<file path="src/rtl/piano_pkg.sv">
// Shared constants for the piano front end: input counts, button indices and
// default timing in 100 MHz clock cycles.
package piano_pkg;

    localparam int N_BTN = 3;
    localparam int N_KEY = 7;

    localparam int BTN_PREV  = 0;
    localparam int BTN_PAUSE = 1;
    localparam int BTN_NEXT  = 2;

    localparam int DB_CYCLES_DEF   = 2_000_000;
    localparam int HOLD_CYCLES_DEF = 50_000_000;
    localparam int REP_CYCLES_DEF  = 20_000_000;
    localparam logic [N_BTN-1:0] REPEAT_MASK_DEF = 3'b101;

    // A counter that must reach n-1 needs $clog2(n) bits, never fewer than one.
    function automatic int cnt_width(input int n);
        return (n <= 2) ? 1 : $clog2(n);
    endfunction

endpackage

</file>
<file path="src/rtl/debounce_cell.sv">
// One input bit: two-flop synchroniser, stability counter and debounced level,
// with a single-cycle pulse on each accepted 0->1 change.
module debounce_cell
    import piano_pkg::*;
#(
    parameter int DB_CYCLES = DB_CYCLES_DEF
) (
    input  logic clk,
    input  logic rst,
    input  logic raw,
    output logic level,
    output logic press
);

    localparam int CW = cnt_width(DB_CYCLES);
    localparam logic [CW-1:0] CNT_LAST = CW'(DB_CYCLES - 1);

    logic          sync1_q, sync1_d;
    logic          sync2_q, sync2_d;
    logic [CW-1:0] cnt_q, cnt_d;
    logic          level_q, level_d;
    logic          press_q, press_d;

    // Next-state: count consecutive disagreeing samples, flip on the last one.
    always_comb begin
        sync1_d = raw;
        sync2_d = sync1_q;
        cnt_d   = '0;
        level_d = level_q;
        press_d = 1'b0;
        if (sync2_q != level_q) begin
            if (cnt_q == CNT_LAST) begin
                level_d = sync2_q;
                press_d = sync2_q;
                cnt_d   = '0;
            end else begin
                cnt_d = cnt_q + CW'(1);
            end
        end else begin
            cnt_d = '0;
        end
    end

    // State registers with asynchronous reset.
    always_ff @(posedge clk or posedge rst) begin
        if (rst) begin
            sync1_q <= 1'b0;
            sync2_q <= 1'b0;
            cnt_q   <= '0;
            level_q <= 1'b0;
            press_q <= 1'b0;
        end else begin
            sync1_q <= sync1_d;
            sync2_q <= sync2_d;
            cnt_q   <= cnt_d;
            level_q <= level_d;
            press_q <= press_d;
        end
    end

    assign level = level_q;
    assign press = press_q;

endmodule

</file>
<file path="src/rtl/input_conditioner.sv">
// Debounces the three board buttons and seven note keys, and adds hold-to-repeat
// pulses on the buttons selected by REPEAT_MASK.
module input_conditioner
    import piano_pkg::*;
#(
    parameter int                 DB_CYCLES   = DB_CYCLES_DEF,
    parameter int                 HOLD_CYCLES = HOLD_CYCLES_DEF,
    parameter int                 REP_CYCLES  = REP_CYCLES_DEF,
    parameter logic [N_BTN-1:0]   REPEAT_MASK = REPEAT_MASK_DEF
) (
    input  logic             clk,
    input  logic             rst,
    input  logic [N_BTN-1:0] button_raw,
    input  logic [N_KEY-1:0] key_raw,
    output logic [N_BTN-1:0] btn_level,
    output logic [N_BTN-1:0] btn_press,
    output logic [N_KEY-1:0] key_level,
    output logic [N_KEY-1:0] key_press
);

    localparam int HW = cnt_width(HOLD_CYCLES);
    localparam int RW = cnt_width(REP_CYCLES);
    localparam logic [HW-1:0] HOLD_LAST = HW'(HOLD_CYCLES - 1);
    localparam logic [RW-1:0] REP_LAST  = RW'(REP_CYCLES - 1);

    logic [N_BTN-1:0] btn_level_s;
    logic [N_BTN-1:0] btn_edge_s;
    logic [N_BTN-1:0] rep_pulse_s;

    for (genvar i = 0; i < N_KEY; i++) begin : g_key
        debounce_cell #(.DB_CYCLES(DB_CYCLES)) u_cell (
            .clk   (clk),
            .rst   (rst),
            .raw   (key_raw[i]),
            .level (key_level[i]),
            .press (key_press[i])
        );
    end

    for (genvar i = 0; i < N_BTN; i++) begin : g_btn
        debounce_cell #(.DB_CYCLES(DB_CYCLES)) u_cell (
            .clk   (clk),
            .rst   (rst),
            .raw   (button_raw[i]),
            .level (btn_level_s[i]),
            .press (btn_edge_s[i])
        );

        if (REPEAT_MASK[i]) begin : g_rep
            logic [HW-1:0] hold_q, hold_d;
            logic [RW-1:0] rep_cnt_q, rep_cnt_d;
            logic          rep_on_q, rep_on_d;
            logic          rep_q, rep_d;

            // Hold count is zero in the rising cycle (level was 0 before it);
            // after the first repeat a separate period counter takes over.
            always_comb begin
                hold_d    = hold_q;
                rep_cnt_d = rep_cnt_q;
                rep_on_d  = rep_on_q;
                rep_d     = 1'b0;
                if (!btn_level_s[i]) begin
                    hold_d    = '0;
                    rep_cnt_d = '0;
                    rep_on_d  = 1'b0;
                end else if (!rep_on_q) begin
                    if (hold_q == HOLD_LAST) begin
                        rep_d     = 1'b1;
                        rep_on_d  = 1'b1;
                        rep_cnt_d = '0;
                    end else begin
                        hold_d = hold_q + HW'(1);
                    end
                end else begin
                    if (rep_cnt_q == REP_LAST) begin
                        rep_d     = 1'b1;
                        rep_cnt_d = '0;
                    end else begin
                        rep_cnt_d = rep_cnt_q + RW'(1);
                    end
                end
            end

            // Repeat state registers with asynchronous reset.
            always_ff @(posedge clk or posedge rst) begin
                if (rst) begin
                    hold_q    <= '0;
                    rep_cnt_q <= '0;
                    rep_on_q  <= 1'b0;
                    rep_q     <= 1'b0;
                end else begin
                    hold_q    <= hold_d;
                    rep_cnt_q <= rep_cnt_d;
                    rep_on_q  <= rep_on_d;
                    rep_q     <= rep_d;
                end
            end

            assign rep_pulse_s[i] = rep_q;
        end else begin : g_norep
            assign rep_pulse_s[i] = 1'b0;
        end
    end

    // Gating with the level drops a repeat that lands on the release edge.
    assign btn_level = btn_level_s;
    assign btn_press = btn_edge_s | (rep_pulse_s & btn_level_s);

endmodule
</file>
<file path="config.mk">
export PLATFORM = ihp-sg13g2
export DESIGN_NAME = input_conditioner
export DESIGN_NICKNAME = d
export VERILOG_FILES = /design/src/rtl/piano_pkg.sv /design/src/rtl/debounce_cell.sv /design/src/rtl/input_conditioner.sv
export SDC_FILE = /design/constraint.sdc
export NUM_CORES = 1
export LEC_CHECK = 0
export ABC_AREA = 0
export ABC_CLOCK_PERIOD_IN_PS = 9600
export BUFFER_PORTS_ARGS = -buffer_cell sg13g2_buf_1
export CORE_MARGIN = 35
export CORE_UTILIZATION = 30
export DETAILED_ROUTE_END_ITERATION = 10
export GPL_ROUTABILITY_DRIVEN = 0
export PLACE_DENSITY_LB_ADDON = 0.05
export SKIP_CTS_REPAIR_TIMING = 1
export SYNTH_ARGS = -nofsm -noshare
export SYNTH_HDL_FRONTEND = slang
export SYNTH_SLANG_ARGS = --single-unit
</file>
<file path="constraint.sdc">
create_clock -name clk -period 9.6 [get_ports clk]
set_input_delay 1.44 -clock clk [delete_from_list [all_inputs] [get_ports clk]]
set_output_delay 1.44 -clock clk [all_outputs]
set_load 0.02 [all_outputs]
</file>
==> results of run 1 <==
final cells by class:
cell class | instances | area [um^2] | share of cell area [%]
Timing Repair Buffer | 139 | 1009 | 2.871
Sequential cell | 356 | 17440 | 49.64
Clock buffer | 57 | 2586 | 7.359
Inverter | 98 | 537.1 | 1.529
Clock inverter | 1 | 10.89 | 0.03098
Multi-Input combinational cell | 1294 | 13550 | 38.57
power by group through the flow:
| stage | registers [mW] | logic, mW | clock network, mW |
|---|---|---|---|
| 2_1_floorplan | 2.08 | 0.0359 | 0 |
| 3_3_place_gp | 2.05 | 0.0469 | 0 |
| 3_5_place_dp | 2.05 | 0.0468 | 0 |
| 4_1_cts | 2.03 | 0.0471 | 1.35 |
| 5_1_grt | 2.03 | 0.0518 | 1.41 |
| 6_report | 2.03 | 0.0445 | 1.32 |
synthesized netlist by cell type, types with 2 or more instances:
| cell type | number |
|---|---|
| buf_2 | 91 |
| mux2_1 | 21 |
| xor2_1 | 129 |
| and2_1 | 36 |
| a22oi_1 | 29 |
| buf_8 | 7 |
| nor4_2 | 12 |
| nand4_1 | 109 |
| nor2_1 | 281 |
| and4_1 | 30 |
| a21oi_1 | 32 |
| xnor2_1 | 105 |
| a21o_1 | 7 |
| nor3_2 | 7 |
| dfrbpq_1 | 356 |
| buf_1 | 138 |
| or4_1 | 21 |
| nor3_1 | 49 |
| nor2_2 | 6 |
| or2_1 | 9 |
| nor2b_1 | 8 |
| nor4_1 | 41 |
| and3_1 | 26 |
| nand2b_1 | 14 |
| nand3_1 | 129 |
| or3_1 | 19 |
| o21ai_1 | 57 |
| inv_1 | 96 |
| nand3b_1 | 9 |
| inv_2 | 2 |
| buf_4 | 47 |
| nand2_1 | 105 |
per-stage QoR:
step	cell area [um^2]	setup WS (ns)	util, %	power [mW]	cells
floorplan	34210	1.958	-	2.113	2031
global placement	32540	6.178	28.99	2.093	1887
detailed placement	32540	6.141	28.99	2.092	1887
CTS	35140	6.492	31.30	3.427	1945
global route	35140	6.368	31.30	3.490	1945
finish	35140	6.585	31.30	3.393	1945
registers in the layout, summed over array words and instances, names as in the netlist:
name / count
g_btn.u_cell.level: 3
g_btn.g_rep.rep_q: 2
g_btn.g_rep.rep_on_q: 2
g_key.u_cell.sync1_q: 7
g_btn.u_cell.cnt_q: 63
g_key.u_cell.sync2_q: 7
g_btn.g_rep.hold_q: 52
g_btn.u_cell.sync2_q: 3
g_key.u_cell.level: 7
g_key.u_cell.cnt_q: 147
g_btn.g_rep.rep_cnt_q: 50
g_key.u_cell.press: 7
g_btn.u_cell.press: 3
g_btn.u_cell.sync1_q: 3
cells by family after synthesis:
kind of cell | Yosys count
compound gates | 127
simple gates | 912
buf+inv | 381
xor+xnor | 234
flops | 356
mux | 21
worst max-delay path, cell delays in order:
cell and delay [ns]:
buf_1 0.06, inv_1 0.18, buf_1 0.25, buf_1 0.25
buf_1 0.26, buf_1 0.25, buf_1 0.24, buf_1 0.21
metal layers:
layer	global-route usage [%]	part of all wire, %
Metal5	0	0
Metal4	0	0.33
Metal2	9.263	52
Metal3	7.317	48
final timing paths:
kind / to / depth (start not counted)
worst max-delay path: g_key[6].u_cell.cnt_q[17]$_DFF_PP0_ / 8
worst min-delay path: g_btn[0].u_cell.sync2_q$_DFF_PP0_ / 0
worst max register to register: g_btn[0].g_rep.rep_cnt_q[5]$_DFFE_PP0P_ / 5
worst min register to register: g_btn[0].u_cell.sync2_q$_DFF_PP0_ / 0
max in group clk: btn_press[2] / 2
min in group asynchronous: g_key[0].u_cell.cnt_q[7]$_DFF_PP0_ / 2
==> impl_metrics.json, run 1 <==
{
  "status": "complete, no violations",
  "rsz0062_at_grt": "no",
  "slew_violations": 0,
  "max_cap_violations": 0,
  "nNetsFinal": 1955,
  "tritoncts": "built",
  "yosysWarnings": 1,
  "antenna_found_initial": 0,
  "die_w_um": 407.7,
  "rows": 88,
  "crit_path_end_kind": "asynchronous set/reset pin",
  "synth-simple-area-share_pct": 24.95,
  "worstMarginPinSlew_ns": 0.6507,
  "synth-seq-cells": 356,
  "grt_pass1_wl_um": 85410,
  "ys_seq_area_share_pct": 50.99,
  "hp-start": "g_btn[0].u_cell.sync1_q$_DFF_PP0_",
  "syn-num-nets": 2043,
  "power.share.clock_pct": 38.9,
  "synthTopCellsByArea": "dfrbpq_1 51%, nor2_1 6.0%, xor2_1 5.5%",
  "num_vias": 12540,
  "mappedNetlistArea_mm2": 0.03421,
  "numPortBuffers": 31,
  "power_per_cell_area_mw_per_mm2": 96.56,
  "dieArea_mm2": 0.1662,
  "initial_core_util_pct": 30.47,
  "ant_nets": 0,
  "grt_usage_pct": 4.106,
  "via_per_inst": 6.449,
  "antenna_cells": 0,
  "syn-instance-count": 2031,
  "fp.dieH_um": 407.7,
  "p_leak_nw": 4967,
  "synth_cell_types": 35,
  "clockRootBuffer": "buf_16",
  "clkSinkCount": 356,
  "clk_pin_slew_ns": 0.03,
  "fill_cells": 7307,
  "seq_power_share_pct": 59.8,
  "finalClockSkew_ns": 0.007625,
  "overflow": 0,
  "fmax_ghz": 0.3316,
  "reg2reg_setup_slack_ns": 7.51,
  "grt_pass1_vias": 13520,
  "synth_top_cell_by_area": "dfrbpq_1",
  "clock_latency_ns": 0.29,
  "fin_setup_tns_ns": 0,
  "finalSetupViolations": 0,
  "min-delay-path-class": "reg -> reg",
  "whs_ns": 0.1907,
  "synth_top_area_share_pct": 50.99,
  "dr_wl_metal3_um": 24500,
  "r2r-start": "g_btn[0].g_rep.hold_q[0]$_DFFE_PP0P_",
  "final_cell_mix": "356 x dfrbpq_1, 281 x nor2_1, 139 x buf_1",
  "swShare_pct": 14.46,
  "dr_wl_metal4_um": 168,
  "cts_buffers": 54,
  "synth-compound-area-share_pct": 3.625,
  "required_ns": 9.72,
  "taps": 0,
  "ir_worst_vdd_mv": 3.456,
  "grt_max_degree": 9,
  "power.switching_mw": 0.4906,
  "syn_avg_cell_area_um2": 16.84,
  "drv_fanout": 0,
  "clock_path_buffers": 3,
  "synthXorXnorAreaFrac_pct": 9.930,
  "synth_mux_area_share_pct": 1.114,
  "drt-initial-drc-count": 336,
  "fin_crit_sh_pct": 31.41,
  "cts_max_level": 3,
  "synth_comb_area_leader": "simple AND/OR/NAND/NOR gates",
  "layout_commonest_cell": "dfrbpq_1",
  "crit_type": "in -> async",
  "wl_metal2_um": 26830,
  "syn2layout_area_growth_pct": 2.721,
  "hold_viol": 0,
  "period_needed_ns": 3.015,
  "cp.arrival_ns": 3.14,
  "drive_gt1_share_pct": 4.473,
  "dr.pass1.iters": 5,
  "crit_start": "rst",
  "wl_per_cell_um": 26.48,
  "dp_hpwl_um": 36750,
  "slew_headroom_pct": 74.05,
  "power_frac_comb_pct": 1.3,
  "p_int_mw": 2.897,
  "crit_path_start_kind": "input port",
  "cp_max_fo": 8,
  "drc": 0,
  "core_area_mm2": 0.1122,
  "ys.flop_type": "dfrbpq_1",
  "wirelength_um": 51510,
  "top_level_ports": 32
}
(Power assumes the default switching activity.)
==> run 2: changes to the inputs <==
ABC_CLOCK_PERIOD_IN_PS = 2600   (was 9600)
clock period = 2.6 ns   (was 9.6 ns; I/O delays follow)
==> impl_metrics.json, run 2 (synthesized netlist as in run 1, its figures left out) <==
{
  "status": "complete, no violations",
  "largest_register_ff_count": 147,
  "slew_violations": 0,
  "power_per_cell_area_mw_per_mm2": 355.7,
  "grt_pass1_vias": 13840,
  "power.switching_mw": 1.835,
  "clock_latency_ns": 0.29,
  "clk_pin_slew_ns": 0.03,
  "dp_hpwl_um": 36420,
  "fin_crit_sh_pct": 68.65,
  "grt_max_degree": 9,
  "power_frac_comb_pct": 1.4,
  "worstMarginPinSlew_ns": 0.4764,
  "drv_fanout": 0,
  "clock_path_buffers": 3,
  "num_vias": 12740,
  "syn2layout_area_growth_pct": 3.071,
  "clockRootBuffer": "buf_16",
  "cp.arrival_ns": 1.94,
  "slowest_stage": "nand4_1",
  "hold_viol": 0,
  "dr.pass1.iters": 4,
  "fill_cells": 7265,
  "taps": 0,
  "path_cells": "nand4_1 -> nor3_2 -> nand4_1 -> buf_1 -> mux2_1 -> nor2_1",
  "top_register": "g_key.u_cell.cnt_q",
  "power.share.clock_pct": 38.9,
  "layout_commonest_cell": "dfrbpq_1",
  "dieArea_mm2": 0.1662,
  "crit_path_end_kind": "flop",
  "post-route-util_pct": 31.41,
  "rr_worst_depth": 6,
  "overflow": 0,
  "slowest_delay_ns": 0.40,
  "min-delay-path-class": "in -> reg",
  "grt_usage_pct": 4.124,
  "r2r-start": "g_btn[0].g_rep.rep_cnt_q[0]$_DFFE_PP0P_",
  "wirelength_um": 51940,
  "seq_power_share_pct": 59.7,
  "grt_pass1_wl_um": 85800,
  "cts_buffers": 54,
  "finalSetupViolations": 0,
  "cts_max_level": 3,
  "multiInputGateArea_mm2": 0.01355,
  "cp_max_fo": 7,
  "fmax_ghz": 0.5603,
  "nNetsFinal": 1966,
  "ir_worst_vdd_mv": 8.000,
  "rsz0062_at_grt": "no",
  "fp.dieH_um": 407.7,
  "core_area_mm2": 0.1122,
  "antenna_found_initial": 0,
  "top_level_ports": 32,
  "tritoncts": "built",
  "max_cap_violations": 0,
  "fin_setup_tns_ns": 0,
  "via_per_inst": 6.511,
  "crit_path_start_kind": "flop",
  "final_cells": 1956,
  "finalClockSkew_ns": 0.007161,
  "required_ns": 2.76,
  "p_leak_nw": 4970,
  "seqCellArea_mm2": 0.01744,
  "slew_headroom_pct": 81.00,
  "die_w_um": 407.7,
  "rows": 88,
  "wl_per_cell_um": 26.55,
  "drc": 0,
  "numPortBuffers": 31,
  "final_cell_mix": "356 x dfrbpq_1, 281 x nor2_1, 142 x buf_1",
  "crit_start": "g_btn[0].g_rep.rep_cnt_q[0]$_DFFE_PP0P_",
  "crit_top_cell": "nand4_1",
  "initial_core_util_pct": 30.47,
  "reg2reg_setup_slack_ns": 0.82,
  "drive_gt1_share_pct": 4.908,
  "drt-initial-drc-count": 380,
  "antenna_cells": 0,
  "reg.largest.list": "g_key.u_cell.cnt_q x147, g_btn.u_cell.cnt_q x63, g_btn.g_rep.hold_q x52",
  "clkSinkCount": 356,
  "period_needed_ns": 1.785,
  "swShare_pct": 14.63,
  "dp_cells": 1898,
  "rr_endpoint": "g_btn[0].g_rep.rep_q$_DFF_PP0_",
  "crit_type": "reg -> reg",
  "endpoint": "g_btn[0].g_rep.rep_q$_DFF_PP0_",
  "ant_nets": 0,
  "p_int_mw": 10.70
}
run 2: cell count changes in the layout (fill, tap and decap cells not counted), sizes merged:
cell  previous run  this run
buf            196       207
run 2: worst min-delay path by stage:
stage	cells after the start	slack, ns	startpoint	to
after floorplan	0	0.18	g_btn[0].u_cell.sync1_q$_DFF_PP0_	g_btn[0].u_cell.sync2_q$_DFF_PP0_
after global placement	0	0.18	g_key[1].u_cell.sync1_q$_DFF_PP0_	g_key[1].u_cell.sync2_q$_DFF_PP0_
after detailed placement	0	0.18	g_key[1].u_cell.sync1_q$_DFF_PP0_	g_key[1].u_cell.sync2_q$_DFF_PP0_
after CTS	1	0.11	key_raw[2]	g_key[2].u_cell.sync1_q$_DFF_PP0_
after global routing	1	0.11	key_raw[4]	g_key[4].u_cell.sync1_q$_DFF_PP0_
final	1	0.18	button_raw[0]	g_btn[0].u_cell.sync1_q$_DFF_PP0_
run 2: per-stage QoR:
step	hold WS, ns	instance area, um^2	setup WS (ns)	total power [mW]
global placement	0.1846	32660	0.8200	7.734
finish	0.1828	35260	0.8151	12.54
global route	0.1125	35260	0.5763	12.91
detailed placement	0.1842	32660	0.7921	7.733
CTS	0.1069	35260	0.7729	12.68
floorplan	0.1836	34210	0.4590	7.691
run 2: final cells by class:
class	instances	area share, %
flip-flops and latches	356	49.47
multi-input cells	1294	38.44
clock buffers	57	7.334
repair buffers	150	3.186
inverters	98	1.539
clock inverters	1	0.03088
run 2: metal layers:
metal	wire [um]	global-route usage, %	up-vias
Metal1	-	-	6830
Metal2	26840	9.388	5845
Metal3	24840	7.281	60
Metal4	252	0	0
Metal5	0	0	-
run 2: worst max-delay path: cells and delay by family, from the launching register on:
kind | cells | cell delay (ns)
and+or+nand+nor | 4 | 1.07
DFF | 1 | 0.24
muxes | 1 | 0.14
buffers and inverters | 1 | 0.20
run 2: power by group through the flow:
stage	Combinational [mW]	Clock [mW]	Sequential (mW)
after floorplan	0.132	0	7.56
after global placement	0.182	0	7.55
after detailed placement	0.181	0	7.55
after CTS	0.182	5.01	7.49
after global routing	0.200	5.22	7.49
final	0.172	4.88	7.49
==> run 3: changes to the inputs <==
ABC_AREA = 1   (was 0)
ABC_CLOCK_PERIOD_IN_PS = 1700   (was 2600)
clock period = 1.7 ns   (was 2.6 ns; I/O delays follow)
==> impl_metrics.json, run 3 <==
{
  "status": "finished, violations left",
  "violations": "setup timing",
  "drc": 0,
  "yosysWarnings": 1,
  "largest_register_ff_count": 147,
  "grt_usage_pct": 4.103,
  "rsz0062_at_grt": "yes",
  "cp.arrival_ns": 1.91,
  "required_ns": 1.86,
  "worstMarginPinSlew_ns": 0.3527,
  "dr.pass1.iters": 4,
  "min-delay-path-class": "in -> reg",
  "numPortBuffers": 31,
  "cp_max_fo": 4,
  "tritoncts": "built",
  "ys_seq_area_share_pct": 58.15,
  "drv_fanout": 0,
  "die_w_um": 386.2,
  "crit_top_cell": "nand2_2",
  "ant_nets": 0,
  "setup_ws_ns": -0.04966,
  "via_per_inst": 5.628,
  "slowest_delay_ns": 0.21,
  "whs_endpoint": "g_key[3].u_cell.sync1_q$_DFF_PP0_",
  "synth_cell_types": 31,
  "syn2layout_area_growth_pct": 19.64,
  "max_cap_violations": 0,
  "clock_path_buffers": 3,
  "initial_core_util_pct": 30.64,
  "synthTopCellsByArea": "dfrbpq_1 58%, nor2_1 7.4%, nor3_1 6.8%",
  "dpl_cell_area_mm2": 0.03169,
  "clkSinkCount": 356,
  "fin_crit_sh_pct": 102.9,
  "cp.buffers_inverters": 0,
  "cts_buffers": 54,
  "mappedNetlistArea_mm2": 0.02999,
  "wirelength_um": 48770,
  "period_needed_ns": 1.750,
  "dp_hpwl_um": 34180,
  "synth_top_area_share_pct": 58.15,
  "slew_headroom_pct": 85.93,
  "ys.flop_type": "dfrbpq_1",
  "crit_type": "reg -> reg",
  "hold_viol": 0,
  "drt-initial-drc-count": 336,
  "final_cell_mix": "336 x dfrbpq_1, 325 x buf_1, 286 x inv_1",
  "crit_family": "simple AND/OR/NAND/NOR gates",
  "reg.largest.list": "g_key.u_cell.cnt_q x147, g_btn.u_cell.cnt_q x63, g_btn.g_rep.hold_q x52",
  "power_per_cell_area_mw_per_mm2": 534.7,
  "antenna_cells": 0,
  "reg2reg_setup_slack_ns": -0.05,
  "crit_path_end_kind": "flop",
  "num_vias": 12930,
  "hp-start": "key_raw[3]",
  "syn_avg_cell_area_um2": 15.81,
  "rr_endpoint": "g_key[3].u_cell.cnt_q[20]$_DFF_PP0_",
  "grt_pass1_vias": 13300,
  "core_area_mm2": 0.09790,
  "grt_pass1_wl_um": 77260,
  "path_cells": "nand2_2 -> nor2b_2 -> nand2_2 -> nor2b_2 -> nand3_1 -> nor2b_2 -> nand2_2 -> nor2_2 -> nand3_1 -> nor3_2 -> nand3_1 -> nor3_2 -> nand2_2 -> nand2_2 -> nand2_2 -> nor2_1",
  "finalClockSkew_ns": 0.007529,
  "fmax_ghz": 0.5715,
  "grt_max_degree": 9,
  "finalSetupViolations": 8,
  "synth-seq-cells": 356,
  "dieArea_mm2": 0.1491,
  "ir_worst_vdd_mv": 9.958,
  "taps": 0,
  "top_register": "g_key.u_cell.cnt_q",
  "fin_setup_tns_ns": -0.1622,
  "crit_path_start_kind": "flop",
  "fp.dieH_um": 386.2,
  "synthTopCellsByCount": "356 x dfrbpq_1, 305 x nor2_1, 299 x inv_1, 224 x nor3_1, 202 x nand2_1",
  "clock_latency_ns": 0.28,
  "whs_ns": 0.1069,
  "clockRootBuffer": "buf_16",
  "nNetsFinal": 2308,
  "p_leak_nw": 4024,
  "design_area_mm2": 0.03588,
  "wl_per_cell_um": 21.22,
  "cts_max_level": 3,
  "r2r-start": "g_key[3].u_cell.cnt_q[0]$_DFF_PP0_",
  "syn-num-nets": 1909,
  "yosys.cell_count.top_type": "dfrbpq_1",
  "syn-instance-count": 1897,
  "rows": 82,
  "hold_depth": 1,
  "rr_worst_depth": 16,
  "overflow": 0,
  "drive_gt1_share_pct": 14.88,
  "top_level_ports": 32,
  "clk_pin_slew_ns": 0.02,
  "synth_top_cell_by_area": "dfrbpq_1",
  "slowest_stage": "nor3_2",
  "antenna_found_initial": 0,
  "slew_violations": 0,
  "layout_commonest_cell": "dfrbpq_1"
}
[run 3: cell count changes in the layout (fill, tap and decap cells not counted), moves of 38 or more]
cell | previous run | this run
inv_1 | 95 | 286
nor3_1 | 49 | 201
nand2_2 | 1 | 65
buf_1 | 142 | 325
nand4_1 | 109 | 29
nor2_2 | 6 | 44
xnor2_1 | 105 | 3
xor2_1 | 129 | 11
nand2_1 | 105 | 165
[run 3: worst max path at each step]
stage,start,slack (ns),depth (start not counted),end
detailed placement,g_key[3].u_cell.cnt_q[0]$_DFF_PP0_,-0.03,16,g_key[3].u_cell.cnt_q[20]$_DFF_PP0_
finish,g_key[3].u_cell.cnt_q[0]$_DFF_PP0_,-0.05,16,g_key[3].u_cell.cnt_q[20]$_DFF_PP0_
global placement,g_btn[2].g_rep.hold_q[1]$_DFFE_PP0P_,-0.05,12,g_btn[2].g_rep.hold_q[2]$_DFFE_PP0P_
CTS,g_key[3].u_cell.cnt_q[0]$_DFF_PP0_,-0.05,16,g_key[3].u_cell.cnt_q[20]$_DFF_PP0_
floorplan,g_btn[0].g_rep.hold_q[0]$_DFFE_PP0P_,0.04,15,g_btn[0].g_rep.hold_q[25]$_DFFE_PP0P_
global route,g_key[3].u_cell.cnt_q[1]$_DFF_PP0_,-0.19,16,g_key[3].u_cell.cnt_q[20]$_DFF_PP0_
[run 3: where the power goes]
group	total [mW]	switching, mW	internal [mW]
registers	11.4	0.0253	11.4
logic	0.301	0.204	0.0974
clock network	7.45	2.56	4.88
[run 3: metal layers]
layer   wire [um]  vias to the layer above  track usage, %
Metal4        399                        0        0.008369
Metal1          -                     7229               -
Metal3      22760                       83           7.457
Metal2      25610                     5621           9.072
Metal5          0                        -               0
[run 3: metrics by stage]
step	power [mW]	utilization (%)	setup slack [ns]	instances
finish	19.19	36.65	-0.04966	2298
detailed placement	11.81	32.37	-0.02952	2108
floorplan	11.68	-	0.04076	1897
CTS	19.34	35.02	-0.05137	2166
global placement	11.81	32.36	-0.05397	2107
global route	19.72	36.65	-0.1935	2298
[run 3: worst register-to-register path, stage delays in order, from the launching register on]
cell      delay (ns)
dfrbpq_2        0.20
nand2_2         0.05
nor2b_2         0.08
nand2_2         0.07
nor2b_2         0.06
nand3_1         0.13
nor2b_2         0.09
nand2_2         0.06
nor2_2          0.07
nand3_1         0.11
nor3_2          0.12
nand3_1         0.17
nor3_2          0.21
nand2_2         0.10
nand2_2         0.04
nand2_2         0.04
nor2_1          0.04
[run 3: final cells by class]
type                            count  area [um^2]
Clock buffer                       57         2586
Clock inverter                      1        10.89
Inverter                          300         1669
Fill cell                        6294        62020
Timing Repair Buffer              387         3114
Sequential cell                   356        17480
Multi-Input combinational cell   1197        11030
[run 3: cells by family (layout without fill, tap and decap cells)]
logic type	after synthesis	in the layout	share of synthesized area, %
AOI/OAI and AO/OA	133	133	4.143
buffers and inverters	344	745	6.546
xor gates and xnor gates	14	14	0.6776
DFF	356	356	58.15
and+or+nand+nor	1050	1050	30.48
